==> src/rtl/sbio_tx_arbiter.sv <==
// sbio_tx_arbiter: round-robin arbiter that shares one sbio serial TX channel
// between NUM_REQ message requesters. It frames each granted message as one
// all-low start cycle, then LSB-first payload (IO_BITS per cycle), then a
// forced idle-high gap.
//
// Optional build macro: SBIO_TX_ARB_PRIORITY0_EN
//   defined   -> requester 0 has strict priority and leaves the pointer alone
//   undefined -> pure round-robin over all requesters
module sbio_tx_arbiter #(
  parameter int IO_BITS       = 2,
  parameter int NUM_REQ       = 3,
  parameter int MAX_TX_CYCLES = 12,
  parameter int GAP_CYCLES    = 1,
  parameter int COUNT_BITS    = $clog2(MAX_TX_CYCLES + 1)
) (
  input  logic                                      clk,
  input  logic                                      reset,
  input  logic                                      enable,
  input  logic [NUM_REQ-1:0]                        req,
  input  logic [NUM_REQ*IO_BITS*MAX_TX_CYCLES-1:0]  req_payload,
  input  logic [NUM_REQ*COUNT_BITS-1:0]             req_count,
  output logic [NUM_REQ-1:0]                        grant,
  output logic                                      busy,
  output logic [15:0]                               msg_sent,
  output logic [IO_BITS-1:0]                        tx_pins
);

  localparam int SR_W  = IO_BITS * MAX_TX_CYCLES;
  localparam int PTR_W = $clog2(NUM_REQ);
  localparam int GAP_W = (GAP_CYCLES > 1) ? $clog2(GAP_CYCLES) : 1;

  typedef enum logic [1:0] {
    S_IDLE,
    S_START,
    S_SEND,
    S_GAP
  } state_e;

  state_e                 state_q, state_d;
  logic [PTR_W-1:0]       ptr_q, ptr_d;
  logic [SR_W-1:0]        shift_q, shift_d;
  logic [COUNT_BITS-1:0]  cnt_q, cnt_d;
  logic [GAP_W-1:0]       gap_q, gap_d;
  logic [NUM_REQ-1:0]     grant_q, grant_d;
  logic [15:0]            msg_q, msg_d;

  logic                   win_found;
  logic [PTR_W-1:0]       win_idx;
  logic [PTR_W-1:0]       rr_idx;
  logic                   keep_ptr;
  logic [COUNT_BITS-1:0]  win_count;
  logic [COUNT_BITS-1:0]  win_count_clamped;

  // Winner search: first requester at or after the pointer, wrapping.
  // NOTE: every variable written here gets a default first, so no path can
  // leave one unassigned and infer a latch.
  always_comb begin
    win_found = 1'b0;
    win_idx   = '0;
    rr_idx    = '0;
    keep_ptr  = 1'b0;
    for (int i = 0; i < NUM_REQ; i++) begin
      rr_idx = PTR_W'((32'(ptr_q) + i) % NUM_REQ);
      if (!win_found && req[rr_idx]) begin
        win_found = 1'b1;
        win_idx   = rr_idx;
      end
    end
`ifdef SBIO_TX_ARB_PRIORITY0_EN
    // Requester 0 overrides the rotation and does not advance the pointer.
    if (req[0]) begin
      win_found = 1'b1;
      win_idx   = '0;
      keep_ptr  = 1'b1;
    end
`endif
  end

  // Winner's data-cycle count, clamped to what the shift register holds.
  always_comb begin
    win_count         = req_count[int'(win_idx)*COUNT_BITS +: COUNT_BITS];
    win_count_clamped = (win_count > COUNT_BITS'(MAX_TX_CYCLES))
                        ? COUNT_BITS'(MAX_TX_CYCLES) : win_count;
  end

  // Frame FSM next-state logic: decision in IDLE, then START/SEND/GAP.
  always_comb begin
    state_d = state_q;
    ptr_d   = ptr_q;
    shift_d = shift_q;
    cnt_d   = cnt_q;
    gap_d   = gap_q;
    grant_d = '0;
    msg_d   = msg_q;
    unique case (state_q)
      S_IDLE: begin
        if (enable && win_found) begin
          shift_d = req_payload[int'(win_idx)*SR_W +: SR_W];
          cnt_d   = win_count_clamped;
          grant_d = NUM_REQ'(1) << win_idx;
          if (!keep_ptr) begin
            ptr_d = (win_idx == PTR_W'(NUM_REQ - 1)) ? '0 : win_idx + 1'b1;
          end
          state_d = S_START;
        end
      end
      S_START: begin
        if (cnt_q == '0) begin
          state_d = S_GAP;
          gap_d   = GAP_W'(GAP_CYCLES - 1);
          msg_d   = msg_q + 16'd1;
        end else begin
          state_d = S_SEND;
        end
      end
      S_SEND: begin
        shift_d = shift_q >> IO_BITS;
        cnt_d   = cnt_q - 1'b1;
        if (cnt_q == COUNT_BITS'(1)) begin
          state_d = S_GAP;
          gap_d   = GAP_W'(GAP_CYCLES - 1);
          msg_d   = msg_q + 16'd1;
        end
      end
      S_GAP: begin
        if (gap_q == '0) begin
          state_d = S_IDLE;
        end else begin
          gap_d = gap_q - 1'b1;
        end
      end
      default: state_d = S_IDLE;
    endcase
  end

  // State register with synchronous active-high reset; aborts any frame.
  // NOTE: sequential state uses non-blocking assignments so every flop
  // samples pre-edge values regardless of statement order.
  always_ff @(posedge clk) begin
    if (reset) begin
      state_q <= S_IDLE;
      ptr_q   <= '0;
      // NOTE: the payload shift register is reset too, so a reset mid-frame
      // leaves no stale message bits behind.
      shift_q <= '0;
      cnt_q   <= '0;
      gap_q   <= '0;
      grant_q <= '0;
      msg_q   <= '0;
    end else begin
      state_q <= state_d;
      ptr_q   <= ptr_d;
      shift_q <= shift_d;
      cnt_q   <= cnt_d;
      gap_q   <= gap_d;
      grant_q <= grant_d;
      msg_q   <= msg_d;
    end
  end

  // Wire driving: low for the start cycle, payload LSBs while sending, else high.
  always_comb begin
    tx_pins = '1;
    unique case (state_q)
      S_START: tx_pins = '0;
      S_SEND:  tx_pins = shift_q[IO_BITS-1:0];
      default: tx_pins = '1;
    endcase
  end

  assign grant    = grant_q;
  assign busy     = (state_q != S_IDLE);
  assign msg_sent = msg_q;

endmodule

==> config.mk <==
export PLATFORM = ihp-sg13g2
export DESIGN_NAME = sbio_tx_arbiter
export DESIGN_NICKNAME = d
export VERILOG_FILES = /design/src/rtl/sbio_tx_arbiter.sv
export SDC_FILE = /design/constraint.sdc
export NUM_CORES = 1
export LEC_CHECK = 0
export BUFFER_PORTS_ARGS = -buffer_cell sg13g2_buf_2
export CAP_MARGIN = 20
export CELL_PAD_IN_SITES_DETAIL_PLACEMENT = 0
export CELL_PAD_IN_SITES_GLOBAL_PLACEMENT = 1
export CORE_MARGIN = 20
export CORE_UTILIZATION = 37
export DETAILED_ROUTE_END_ITERATION = 8
export PLACE_DENSITY_LB_ADDON = 0.1
export SETUP_SLACK_MARGIN = 0.02
export SYNTH_ARGS = -nofsm -noshare
export SYNTH_HDL_FRONTEND = slang
export SYNTH_SLANG_ARGS = --single-unit
==> constraint.sdc <==
create_clock -name clk -period 1.2 [get_ports clk]
set_input_delay 0.06 -clock clk [delete_from_list [all_inputs] [get_ports clk]]
set_output_delay 0.06 -clock clk [all_outputs]
set_load 0.005 [all_outputs]
==> ihp-sg13g2_excerpts/config.mk <==
# Excerpt of ihp-sg13g2/config.mk
# A value set with ?= is a default, which the design's own settings replace.
export DONT_USE_CELLS += \
sg13g2_lgcp_1 \
sg13g2_sighold \
sg13g2_slgcp_1 \
sg13g2_dfrbp_2
export IO_PLACER_V ?= Metal2
export IO_PLACER_H ?= Metal3
export CORE_MARGIN ?= 17.5
export PLACE_DENSITY ?= 0.65
export MIN_ROUTING_LAYER    ?= Metal2
export MAX_ROUTING_LAYER    ?= Metal5
==> ihp-sg13g2_excerpts/tech.lef <==
# Excerpt of ihp-sg13g2/lef/sg13g2_tech.lef
LAYER Metal1
  TYPE ROUTING ;
  DIRECTION HORIZONTAL ;
  PITCH 0.42 ;
  WIDTH 0.16 ;
END Metal1
LAYER Metal2
  TYPE ROUTING ;
  DIRECTION VERTICAL ;
  PITCH 0.48 ;
  WIDTH 0.20 ;
END Metal2
LAYER Metal3
  TYPE ROUTING ;
  DIRECTION HORIZONTAL ;
  PITCH 0.42 ;
  WIDTH 0.20 ;
END Metal3
LAYER Metal4
  TYPE ROUTING ;
  DIRECTION VERTICAL ;
  PITCH 0.48 ;
  WIDTH 0.20 ;
END Metal4
LAYER Metal5
  TYPE ROUTING ;
  DIRECTION HORIZONTAL ;
  PITCH 0.42 ;
  WIDTH 0.20 ;
END Metal5
# Excerpt of ihp-sg13g2/lef/sg13g2_stdcell.lef
SITE CoreSite
  CLASS CORE ;
  SIZE 0.48 BY 3.78 ;
END CoreSite
==> ihp-sg13g2_excerpts/setRC.tcl <==
# Excerpt of ihp-sg13g2/setRC.tcl
# kohm/um and pF/um, for estimates until the routed wires are extracted.
set_layer_rc -layer Metal2 -resistance 2.53519E-03 -capacitance 1.69121E-04
set_layer_rc -layer Metal3 -resistance 1.54329E-03 -capacitance 1.82832E-04
set_layer_rc -layer Metal4 -resistance 6.31424E-04 -capacitance 1.66454E-04
set_layer_rc -layer Metal5 -resistance 6.84051E-04 -capacitance 8.57431E-05
set_wire_rc -signal -resistance 2.07259E-03 -capacitance 1.73072E-04
set_wire_rc -clock -resistance 2.48603E-03 -capacitance 1.44812E-04
==> ihp-sg13g2_excerpts/cells.lib <==
/* Excerpt of the cell library that the flow read, with its values unchanged. Cells: for some kinds
   of gate, the type with the most instances after synthesis (run 1). Some cells of the worst setup
   path after layout (run 1) are included. Some of that path's arcs have their delay table, with
   only the index points near the path's slews and loads. Of an arc's conditions, only those that
   set its delay on the path are kept. The other tables are samples, cut to their first index
   points. Other cells, attributes and tables are omitted. */
/* ihp-sg13g2/lib/sg13g2_stdcell_typ_1p20V_25C.lib */
library (sg13g2_stdcell_typ_1p20V_25C) {
  delay_model : table_lookup;
  capacitive_load_unit (1,pf);
  leakage_power_unit : "1pW";
  time_unit : "1ns";
  voltage_unit : "1V";
  input_threshold_pct_fall : 50;
  input_threshold_pct_rise : 50;
  nom_temperature : 25;
  nom_voltage : 1.2;
  output_threshold_pct_fall : 50;
  output_threshold_pct_rise : 50;
  slew_lower_threshold_pct_fall : 20;
  slew_lower_threshold_pct_rise : 20;
  slew_upper_threshold_pct_fall : 80;
  slew_upper_threshold_pct_rise : 80;
  operating_conditions (sg13g2_stdcell_typ_1p20V_25C) {
    process : 1;
    temperature : 25;
    voltage : 1.2;
  }
  lu_table_template (TIMING_DELAY_7x7ds1) {
    variable_1 : input_net_transition;
    variable_2 : total_output_net_capacitance;
  }
  power_lut_template (passive_POWER_7x1ds1) {
    variable_1 : input_transition_time;
  }
  cell (sg13g2_a21oi_1) {
    area : 9.072;
    cell_leakage_power : 114.477;
    pin (Y) {
      direction : "output";
      function : "!((A1*A2)+B1)";
    }
    pin (A1) {
      direction : "input";
      capacitance : 0.00301392;
      rise_capacitance : 0.00298592;
      fall_capacitance : 0.00304192;
    }
    pin (A2) {
      direction : "input";
      capacitance : 0.00304949;
      rise_capacitance : 0.00309582;
      fall_capacitance : 0.00300316;
    }
    pin (B1) {
      direction : "input";
      capacitance : 0.00287829;
      rise_capacitance : 0.0029488;
      fall_capacitance : 0.00280779;
    }
  }
  cell (sg13g2_and2_1) {
    area : 9.072;
    cell_leakage_power : 137.61;
    pin (X) {
      direction : "output";
      function : "(A*B)";
      timing () {
        related_pin : "B";
        timing_sense : positive_unate;
        timing_type : combinational;
        cell_rise (TIMING_DELAY_7x7ds1) {
          index_1 ("0.0186, 0.0966, 0.174");
          index_2 ("0.001, 0.0234");
          values ( \
            "0.0708644, 0.139707", \
            "0.101782, 0.171414", \
            "0.12286, 0.19369" \
          );
        }
      }
    }
    pin (A) {
      direction : "input";
      capacitance : 0.00254256;
      rise_capacitance : 0.00254437;
      fall_capacitance : 0.00254074;
    }
    pin (B) {
      direction : "input";
      capacitance : 0.00253612;
      rise_capacitance : 0.0025895;
      fall_capacitance : 0.00248274;
    }
  }
  cell (sg13g2_and4_1) {
    area : 14.5152;
    pin (X) {
      direction : "output";
      function : "(A*B*C*D)";
      timing () {
        related_pin : "D";
        timing_sense : positive_unate;
        timing_type : combinational;
        cell_rise (TIMING_DELAY_7x7ds1) {
          index_1 ("0.0186, 0.0966, 0.174");
          index_2 ("0.001, 0.0234");
          values ( \
            "0.139669, 0.222515", \
            "0.167619, 0.250848", \
            "0.188147, 0.272422" \
          );
        }
      }
    }
    pin (A) {
      direction : "input";
      capacitance : 0.00236977;
      rise_capacitance : 0.0023564;
      fall_capacitance : 0.00238314;
    }
    pin (B) {
      direction : "input";
      capacitance : 0.00249579;
      rise_capacitance : 0.00253026;
      fall_capacitance : 0.00246131;
    }
    pin (C) {
      direction : "input";
      capacitance : 0.00249119;
      rise_capacitance : 0.00253497;
      fall_capacitance : 0.00244741;
    }
    pin (D) {
      direction : "input";
      capacitance : 0.00249915;
      rise_capacitance : 0.00255237;
      fall_capacitance : 0.00244592;
    }
  }
  cell (sg13g2_buf_1) {
    area : 7.2576;
    pin (X) {
      direction : "output";
      function : "A";
      timing () {
        related_pin : "A";
        timing_sense : positive_unate;
        timing_type : combinational;
        cell_fall (TIMING_DELAY_7x7ds1) {
          index_1 ("0.0186, 0.0966");
          index_2 ("0.001, 0.0234");
          values ( \
            "0.0526983, 0.107891", \
            "0.0854813, 0.142136" \
          );
        }
      }
    }
    pin (A) {
      direction : "input";
      capacitance : 0.00226339;
      rise_capacitance : 0.00229273;
      fall_capacitance : 0.00223405;
    }
  }
  cell (sg13g2_dfrbpq_1) {
    area : 48.9888;
    cell_leakage_power : 510.516;
    pin (Q) {
      direction : "output";
      function : "IQ";
      timing () {
        related_pin : "CLK";
        timing_sense : non_unate;
        timing_type : rising_edge;
        cell_rise (TIMING_DELAY_7x7ds1) {
          index_1 ("0.0186, 0.0966");
          index_2 ("0.001, 0.0234");
          values ( \
            "0.156312, 0.221556", \
            "0.193883, 0.259702" \
          );
        }
      }
    }
    pin (CLK) {
      direction : "input";
      capacitance : 0.00276968;
      rise_capacitance : 0.00296935;
      fall_capacitance : 0.00253673;
      internal_power () {
        rise_power (passive_POWER_7x1ds1) {
          index_1 ("0.0186, 0.0966");
          values ( \
            "0.0110468, 0.0106605" \
          );
        }
      }
    }
    pin (D) {
      direction : "input";
      capacitance : 0.00141962;
      rise_capacitance : 0.00140953;
      fall_capacitance : 0.00142972;
    }
    pin (RESET_B) {
      direction : "input";
      capacitance : 0.00508666;
      rise_capacitance : 0.00509659;
      fall_capacitance : 0.00507838;
    }
    ff (IQ,IQN) {
      clear : "RESET_B'";
      clocked_on : "CLK";
      next_state : "D";
    }
  }
  cell (sg13g2_mux2_1) {
    area : 18.144;
    cell_leakage_power : 246.339;
    pin (X) {
      direction : "output";
      function : "(!S*A0)+(S*A1)";
      timing () {
        related_pin : "S";
        timing_sense : negative_unate;
        timing_type : combinational;
        when : "(A0 * !A1)";
        cell_fall (TIMING_DELAY_7x7ds1) {
          index_1 ("0.0186, 0.0966, 0.174");
          index_2 ("0.001, 0.0234");
          values ( \
            "0.138607, 0.204684", \
            "0.171992, 0.237997", \
            "0.193266, 0.259153" \
          );
        }
      }
    }
    pin (A0) {
      direction : "input";
      capacitance : 0.00278055;
      rise_capacitance : 0.00282301;
      fall_capacitance : 0.00273808;
    }
    pin (A1) {
      direction : "input";
      capacitance : 0.00288461;
      rise_capacitance : 0.0029269;
      fall_capacitance : 0.00284232;
    }
    pin (S) {
      direction : "input";
      capacitance : 0.00505031;
      rise_capacitance : 0.00509659;
      fall_capacitance : 0.00500403;
    }
  }
  cell (sg13g2_nand3_1) {
    area : 9.072;
    cell_leakage_power : 87.1848;
    pin (Y) {
      direction : "output";
      function : "!(A*B*C)";
    }
    pin (A) {
      direction : "input";
      capacitance : 0.00287977;
      rise_capacitance : 0.00291574;
      fall_capacitance : 0.0028438;
    }
    pin (B) {
      direction : "input";
      capacitance : 0.00300949;
      rise_capacitance : 0.00311491;
      fall_capacitance : 0.00290407;
    }
    pin (C) {
      direction : "input";
      capacitance : 0.00297917;
      rise_capacitance : 0.00310025;
      fall_capacitance : 0.00285809;
    }
  }
  cell (sg13g2_nand4_1) {
    area : 10.8864;
    pin (Y) {
      direction : "output";
      function : "!(A*B*C*D)";
      timing () {
        related_pin : "B";
        timing_sense : negative_unate;
        timing_type : combinational;
        cell_fall (TIMING_DELAY_7x7ds1) {
          index_1 ("0.0186, 0.0966");
          index_2 ("0.001, 0.0234");
          values ( \
            "0.0712232, 0.249198", \
            "0.0971045, 0.281225" \
          );
        }
      }
    }
    pin (A) {
      direction : "input";
      capacitance : 0.00287103;
      rise_capacitance : 0.00290247;
      fall_capacitance : 0.00283958;
    }
    pin (B) {
      direction : "input";
      capacitance : 0.00301034;
      rise_capacitance : 0.00310698;
      fall_capacitance : 0.00291369;
    }
    pin (C) {
      direction : "input";
      capacitance : 0.00302907;
      rise_capacitance : 0.00313842;
      fall_capacitance : 0.00291972;
    }
    pin (D) {
      direction : "input";
      capacitance : 0.00299934;
      rise_capacitance : 0.00312127;
      fall_capacitance : 0.00287742;
    }
  }
  cell (sg13g2_nor3_2) {
    area : 16.3296;
    pin (Y) {
      direction : "output";
      function : "!(A+B+C)";
      timing () {
        related_pin : "B";
        timing_sense : negative_unate;
        timing_type : combinational;
        cell_rise (TIMING_DELAY_7x7ds1) {
          index_1 ("0.0186, 0.0966");
          index_2 ("0.001, 0.0468, 0.078");
          values ( \
            "0.0646975, 0.269395, 0.406645", \
            "0.0892436, 0.298488, 0.43628" \
          );
        }
      }
    }
    pin (A) {
      direction : "input";
      capacitance : 0.00575969;
      rise_capacitance : 0.00569391;
      fall_capacitance : 0.00582547;
    }
    pin (B) {
      direction : "input";
      capacitance : 0.0057518;
      rise_capacitance : 0.00575015;
      fall_capacitance : 0.00575344;
    }
    pin (C) {
      direction : "input";
      capacitance : 0.00557185;
      rise_capacitance : 0.00574315;
      fall_capacitance : 0.00540054;
    }
  }
}
[Use of the excerpt's cells after synthesis (run 1)]
Cells by type
  dfrbpq_1: count 51, area of all instances 2498.4 um^2
  a21oi_1: count 42, area of all instances 381.0 um^2
  nand3_1: count 33, area of all instances 299.4 um^2
  and2_1: count 27, area of all instances 244.9 um^2
  mux2_1: count 26, area of all instances 471.7 um^2
  buf_1: count 18, area of all instances 130.6 um^2
  nand4_1: count 7, area of all instances 76.2 um^2
  and4_1: count 3, area of all instances 43.5 um^2
  types not in the excerpt (25): count 148, area of all instances 1522.2 um^2
  total: count 355, area of all instances 5668.1 um^2

[Cell delays on the worst setup path of the routed design (run 1)]
With extracted wires. A load is pins plus wire; the timer also models wire resistance, so a delay can differ from the table's value at that load.
Launch
  path kind: register -> register
  launch clock arrival: 0.2323 ns
Arcs
  dfrbpq_1: timing arc CLK to Q, edge in and out rise to rise, wire delay to the input 0.0000 ns, input transition 0.0462 ns, load 0.0096 pF, arc delay 0.1948 ns, arrival at the output 0.4271 ns
  and4_1: timing arc D to X, edge in and out rise to rise, wire delay to the input 0.0001 ns, input transition 0.0487 ns, load 0.0123 pF, arc delay 0.1921 ns, arrival at the output 0.6193 ns
  and2_1: timing arc B to X, edge in and out rise to rise, wire delay to the input 0.0002 ns, input transition 0.0725 ns, load 0.0042 pF, arc delay 0.1022 ns, arrival at the output 0.7217 ns
  nand4_1: timing arc B to Y, edge in and out rise to fall, wire delay to the input 0.0000 ns, input transition 0.0320 ns, load 0.0053 pF, arc delay 0.1102 ns, arrival at the output 0.8319 ns
  buf_4: timing arc A to X, edge in and out fall to fall, wire delay to the input 0.0000 ns, input transition 0.1126 ns, load 0.0314 pF, arc delay 0.1262 ns, arrival at the output 0.9582 ns
  buf_1: timing arc A to X, edge in and out fall to fall, wire delay to the input 0.0003 ns, input transition 0.0400 ns, load 0.0071 pF, arc delay 0.0767 ns, arrival at the output 1.0352 ns
  nor3_2: timing arc B to Y, edge in and out fall to rise, wire delay to the input 0.0000 ns, input transition 0.0315 ns, load 0.0088 pF, arc delay 0.1037 ns, arrival at the output 1.1390 ns
  mux2_1: timing arc S to X, edge in and out rise to fall, wire delay to the input 0.0001 ns, input transition 0.0976 ns, load 0.0043 pF, arc delay 0.1820 ns, arrival at the output 1.3211 ns
End of the path
  arrival time: 1.3212 ns
  required time: 1.3195 ns
  slack: -0.0016 ns

==> flow_summary.yaml, run 1 <==
synth:
  yosysSeqAreaShare_pct: 44.1
  synth_top_area_share_pct: 44.1
  yosysUniqueCellTypes: 33
  ys_ff_latch: 51
  yosys_most_used_dff: "dfrbpq_1"
  netlist_area_um2: 5670
  yosys.area.top_type: "dfrbpq_1"
  yosys_warnings: 1
  yosysMostFrequentCell: "dfrbpq_1"
  synth_area_per_cell_um2: 16.0
  synth_commonest_cells: "51 x dfrbpq_1, 42 x a21oi_1, 33 x nand3_1"
  postSynthCellCount: 355
  ys_top_cells_by_area: "dfrbpq_1 44%, mux2_1 8.3%, a21oi_1 6.7%"
finish:
  area_growth_pct: 39.1
  multiInputGateArea_um2: 2880
  drive_gt1_share_pct: 29.5
  final-seq-area_um2: 2500
  fill_cells: 892
  nNetsFinal: 664
  antennaDiodeCount: 0
sta:
  worstMarginPinSlew_ns: 0.215
  drv_fanout: 0
  setup_viol_count_final: 1
  fmaxAchievable_ghz: 0.832
  timing.setup.tns_ns: -0.00165
  grt_setup_unrepaired: "true"
  fin_crit_sh_pct: 100
  layout_setup_ws_ns: -0.00165
  holdWs_ns: 0.0364
  finalHoldViolCount: 0
  period_needed_ns: 1.20
  maxSlewHeadroom_pct: 91.4
  clock_skew_ns: 0.00801
  slew_viol_final: 0
worst_setup_path:
  cp-end-kind: "register"
  critical_path_class: "register to register"
  cp_max_fo: 7
  crit_arrival_ns: 1.32
  cp_slowest_cell: "dfrbpq_1"
  cp-start-kind: "register"
  crit_path_cell_trace: "and4_1 > and2_1 > nand4_1 > buf_4 > buf_1 > nor3_2 > mux2_1"
  required_ns: 1.32
  cpPeakStageDelay_ns: 0.19
global_route:
  grt-ovfl-total: 0
  grt_usage_pct: 7.17
  antenna_found_initial: 0
  grt_pass1_wl_um: 21500
  grt_max_degree: 9
  grt_pass1_vias: 3341
power:
  power_frac_clock_pct: 17.0
  power.leakage_uw: 0.480
  vdd_drop_max_uv: 11300
  power.density_nw_per_um2: 511
  switching_share_pct: 20.8
  power_switching_uw: 838
  power_frac_seq_pct: 62.6
  intPower_uw: 3190
  p_comb_share_pct: 20.5
  p_total_uw: 4030
clock_network:
  cts.clk_slew.worst_paths_ns: 0.05
  cts_buffers: 9
  cts_max_path_buffers: 2
  clk_latency_ns: 0.24
  clkSinkCount: 51
  htree_num_levels: 3
  tritoncts: "done"
  clock-root-buffer: "buf_4"
drt:
  drt_iter0_drc: 134
  drc: 0
  dr.pass1.iters: 4
  metal3_length_um: 5990
  final_antenna_net_count: 0
  wl_metal4_um: 263
  wl_metal2_um: 7900
  wl_um: 14100
  vias_per_cell: 5.39
  routed-via-count: 3109
  routedWlPerCell_um: 24.5
run_status:
  violations: "negative setup slack"
  status: "finished, violations left"
floorplanning:
  ioPinCount: 112
  dieWidth_um: 164
  die_h_um: 164
  dieArea_um2: 26800
  coreArea_um2: 14900
  taps: 0
  core.rowCount: 32
  initial_core_util_pct: 38.0
placed_design:
  post-place-ws_ns: -0.0112
  dp_hpwl_um: 11500
  gp_congestion: 0.559
  port-buffer-count: 111
worst_hold_path:
  min_path_type: "primary input to register"
job:
  maxCapViolCount: 0
[cell families (layout without fill, tap and decap cells)]
kind of cell | after synthesis | after routing | synth area share, %
flops | 51 | 51 | 44.1
compound gates | 90 | 90 | 17.1
mux | 27 | 27 | 8.67
xor+xnor | 7 | 7 | 1.79
buf+inv | 42 | 214 | 5.79
simple gates | 137 | 137 | 22.5
other cells | 1 | 51 | 0.128
[power groups by stage]
stage	sequential, uW	combinational, uW	clock (uW)
after global routing	2530	914	777
after detailed placement	2550	762	0
after CTS	2520	775	715
after floorplan	2540	438	0
after global placement	2550	759	0
final	2520	825	684
[cells in the final DEF (no fill, tap or decap), types with 7 or more instances in the layout]
master,n
nand2b_1,7
and2_1,27
tiehi,51
buf_1,42
buf_8,11
dfrbpq_1,48
nor2_1,15
nand2_1,15
o21ai_1,18
a21oi_1,39
a221oi_1,24
buf_4,11
nand4_1,7
nand3_1,33
inv_1,20
mux2_1,26
nor3_1,8
buf_2,126
[registers in the layout (all words and copies together), names as in the netlist]
signal and cells:
shift_q 24, msg_sent 16, cnt_q 4, grant 3, ptr_q 2, state_q 2
[worst paths after layout]
path | startpoint | cells after the start | slack, ns | to
worst min register to register | cnt_q[2]$_SDFFE_PP0P_ | 2 | 0.32 | cnt_q[2]$_SDFFE_PP0P_
worst max register to register | msg_sent[4]$_SDFFE_PP0P_ | 7 | -0.002 | msg_sent[10]$_SDFFE_PP0P_
worst max-delay path | msg_sent[4]$_SDFFE_PP0P_ | 7 | -0.002 | msg_sent[10]$_SDFFE_PP0P_
worst min-delay path | req_payload[70] | 3 | 0.04 | shift_q[22]$_SDFFE_PP0P_
[critical path: cells and delay by family (launching register included)]
kind                   cells  cell delay, ns
multiplexers               1            0.18
AND/OR/NAND/NOR            4            0.50
flip-flops                 1            0.19
buffers and inverters      2            0.21
[cell type report]
class / instances / area share, %
Inverter: 15 / 1.04
Clock inverter: 5 / 0.345
Multi-Input combinational cell: 261 / 36.6
Clock buffer: 9 / 1.66
Tie cell: 51 / 4.69
Sequential cell: 51 / 31.8
Timing Repair Buffer: 185 / 24.0
[routing by layer]
metal	global-route usage [%]	vias to the layer above	share of wire (%)
Metal1	-	1713	-
Metal2	18.9	1361	56
Metal3	10.6	35	42
Metal4	0.120	0	1.9
Metal5	0	-	0
[repair_timing]
item / 4_1_cts / 5_1_grt
endpoints found under the setup margin: 30 / 44
hold buffers: 1 / 0
gates resized for setup: 5 / 22
pin swaps: 2 / 32
endpoints found under the hold margin: 1 / 0
setup buffers: 3 / 9
[through the flow]
stage                     area (um2)  instances  utilization [%]
after floorplan                 6040        405                -
after global placement          7420        550             49.7
after detailed placement        7420        550             49.7
after CTS                       7630        568             51.1
after global routing            7890        577             52.8
final                           7890        577             52.8
No activity file was read; power rests on OpenSTA's default activity.
==> inputs of run 2 (changes only) <==
--- a/config.mk
+++ b/config.mk
@@ -13,7 +13,6 @@
 export CORE_UTILIZATION = 37
 export DETAILED_ROUTE_END_ITERATION = 8
 export PLACE_DENSITY_LB_ADDON = 0.1
-export SETUP_SLACK_MARGIN = 0.02
 export SYNTH_ARGS = -nofsm -noshare
 export SYNTH_HDL_FRONTEND = slang
 export SYNTH_SLANG_ARGS = --single-unit
==> flow_summary.yaml, run 2 (synthesis results as in run 1) <==
worst_setup_path:
  cp-end-kind: "register"
  ff2ff_path_depth: 7
  cp_slowest_cell: "or4_1"
  cp-start-kind: "register"
  cp_max_fo: 5
  crit_path_cell_trace: "and4_1 > and2_1 > nand4_1 > buf_4 > buf_1 > or4_1 > a21oi_1"
  crit_arrival_ns: 1.34
  required_ns: 1.31
  cpPeakStageDelay_ns: 0.20
  critical_path_class: "register to register"
global_route:
  grt_usage_pct: 7.18
  grt-busiest-layer: "Metal2"
  metal3_usage_pct: 11.3
  grt_max_degree: 9
  grt_pass1_vias: 3313
  metal4_usage_pct: 0.0860
  antenna_found_initial: 0
  grt-ovfl-total: 0
  grt_pass1_wl_um: 21400
  grt_use_metal2_pct: 18.1
sta:
  fin_crit_sh_pct: 102
  clock_skew_ns: 0.00782
  timing.setup.tns_ns: -0.0413
  grt_setup_unrepaired: "true"
  period_needed_ns: 1.22
  fmaxAchievable_ghz: 0.819
  holdWs_ns: 0.0340
  slew_viol_final: 0
  finalHoldViolCount: 0
  drv_fanout: 0
  layout_setup_ws_ns: -0.0206
  setup_viol_count_final: 4
  maxSlewHeadroom_pct: 90.1
  worstMarginPinSlew_ns: 0.249
worst_hold_path:
  min_path_cells: 3
  min_path_type: "primary input to register"
placed_design:
  port-buffer-count: 111
  dp.cells: 551
  post-place-ws_ns: -0.0288
  dp_hpwl_um: 11500
  gp_congestion: 0.540
clock_network:
  clock-root-buffer: "buf_4"
  tritoncts: "done"
  cts_buffers: 9
  clkSinkCount: 51
  htree_num_levels: 3
  clk_latency_ns: 0.24
  cts_max_path_buffers: 2
  cts.clk_slew.worst_paths_ns: 0.05
floorplanning:
  taps: 0
  initial_core_util_pct: 38.0
  die_h_um: 164
  coreArea_um2: 14900
  ioPinCount: 112
  core.rowCount: 32
  dieWidth_um: 164
  dieArea_um2: 26800
finish:
  stdcell_count: 579
  mostFrequentLayoutCells: "119 x buf_2, 51 x tiehi, 48 x dfrbpq_1, 39 x buf_1, 35 x a21oi_1"
  area_growth_pct: 42.0
  regMostFlops: "shift_q"
  largest_reg_flops: 24
  nNetsFinal: 666
  antennaDiodeCount: 0
  drive_gt1_share_pct: 31.1
  mostFrequentLayoutCell: "buf_2"
drt:
  drt_iter0_drc: 134
  wl_metal2_um: 7840
  drc: 0
  routedWlPerCell_um: 24.2
  final_antenna_net_count: 0
  wl_um: 14000
  metal3_length_um: 6050
  routed-via-count: 3070
  wl_metal4_um: 119
  vias_per_cell: 5.30
  dr.pass1.iters: 4
job:
  maxCapViolCount: 0
power:
  power.leakage_uw: 0.471
  p_total_uw: 4080
  vdd_drop_max_uv: 5080
  power.density_nw_per_um2: 507
run_status:
  status: "finished, violations left"
  violations: "negative setup slack"
## run 2: final timing paths
kind                        startpoint                        end  slack, ns
max           msg_sent[4]$_SDFFE_PP0P_  msg_sent[12]$_SDFFE_PP0P_      -0.02
min                    req_payload[70]   shift_q[22]$_SDFFE_PP0P_       0.03
max reg2reg   msg_sent[4]$_SDFFE_PP0P_  msg_sent[12]$_SDFFE_PP0P_      -0.02
min reg2reg  msg_sent[15]$_SDFFE_PP0P_  msg_sent[15]$_SDFFE_PP0P_       0.33
## run 2: routing by layer
layer	vias up	part of all wire [%]
Metal1	1724	-
Metal5	-	0
Metal3	28	43
Metal2	1318	56
Metal4	0	0.85
## run 2: layout make-up
class	instances	area, um2
inverter	15	81.6
clock inverter	5	27.2
sequential	51	2500
fill	886	6870
timing repair buffer	187	2040
multi-input combinational	261	2900
clock buffer	9	131
tie	51	370
## run 2: where the power goes
| group | internal [uW] | switching (uW) |
|---|---|---|
| logic | 477 | 397 |
| registers | 2460 | 55.9 |
| clock network | 290 | 400 |
## run 2: worst max-delay path, delay by kind of cell (launching register included)
kind                   cells  cell delay [ns]
AOI/OAI and AO/OA          1             0.08
buffers and inverters      2             0.21
DFF                        1             0.19
and+or+nand+nor            4             0.62
## run 2: repair_timing
action	4_1_cts	5_1_grt
setup buffers	4	9
pin swaps	3	31
resized for setup	12	35
setup endpoints to repair	33	42
hold buffers	1	0
endpoints found under the hold margin	2	0
## run 2: metrics by stage
stage          cell area, um2  utilization (%)
3_5_place_dp             7440             49.9
2_1_floorplan            6030                -
5_1_grt                  8050             54.0
4_1_cts                  7720             51.7
6_report                 8050             54.0
3_3_place_gp             7440             49.9
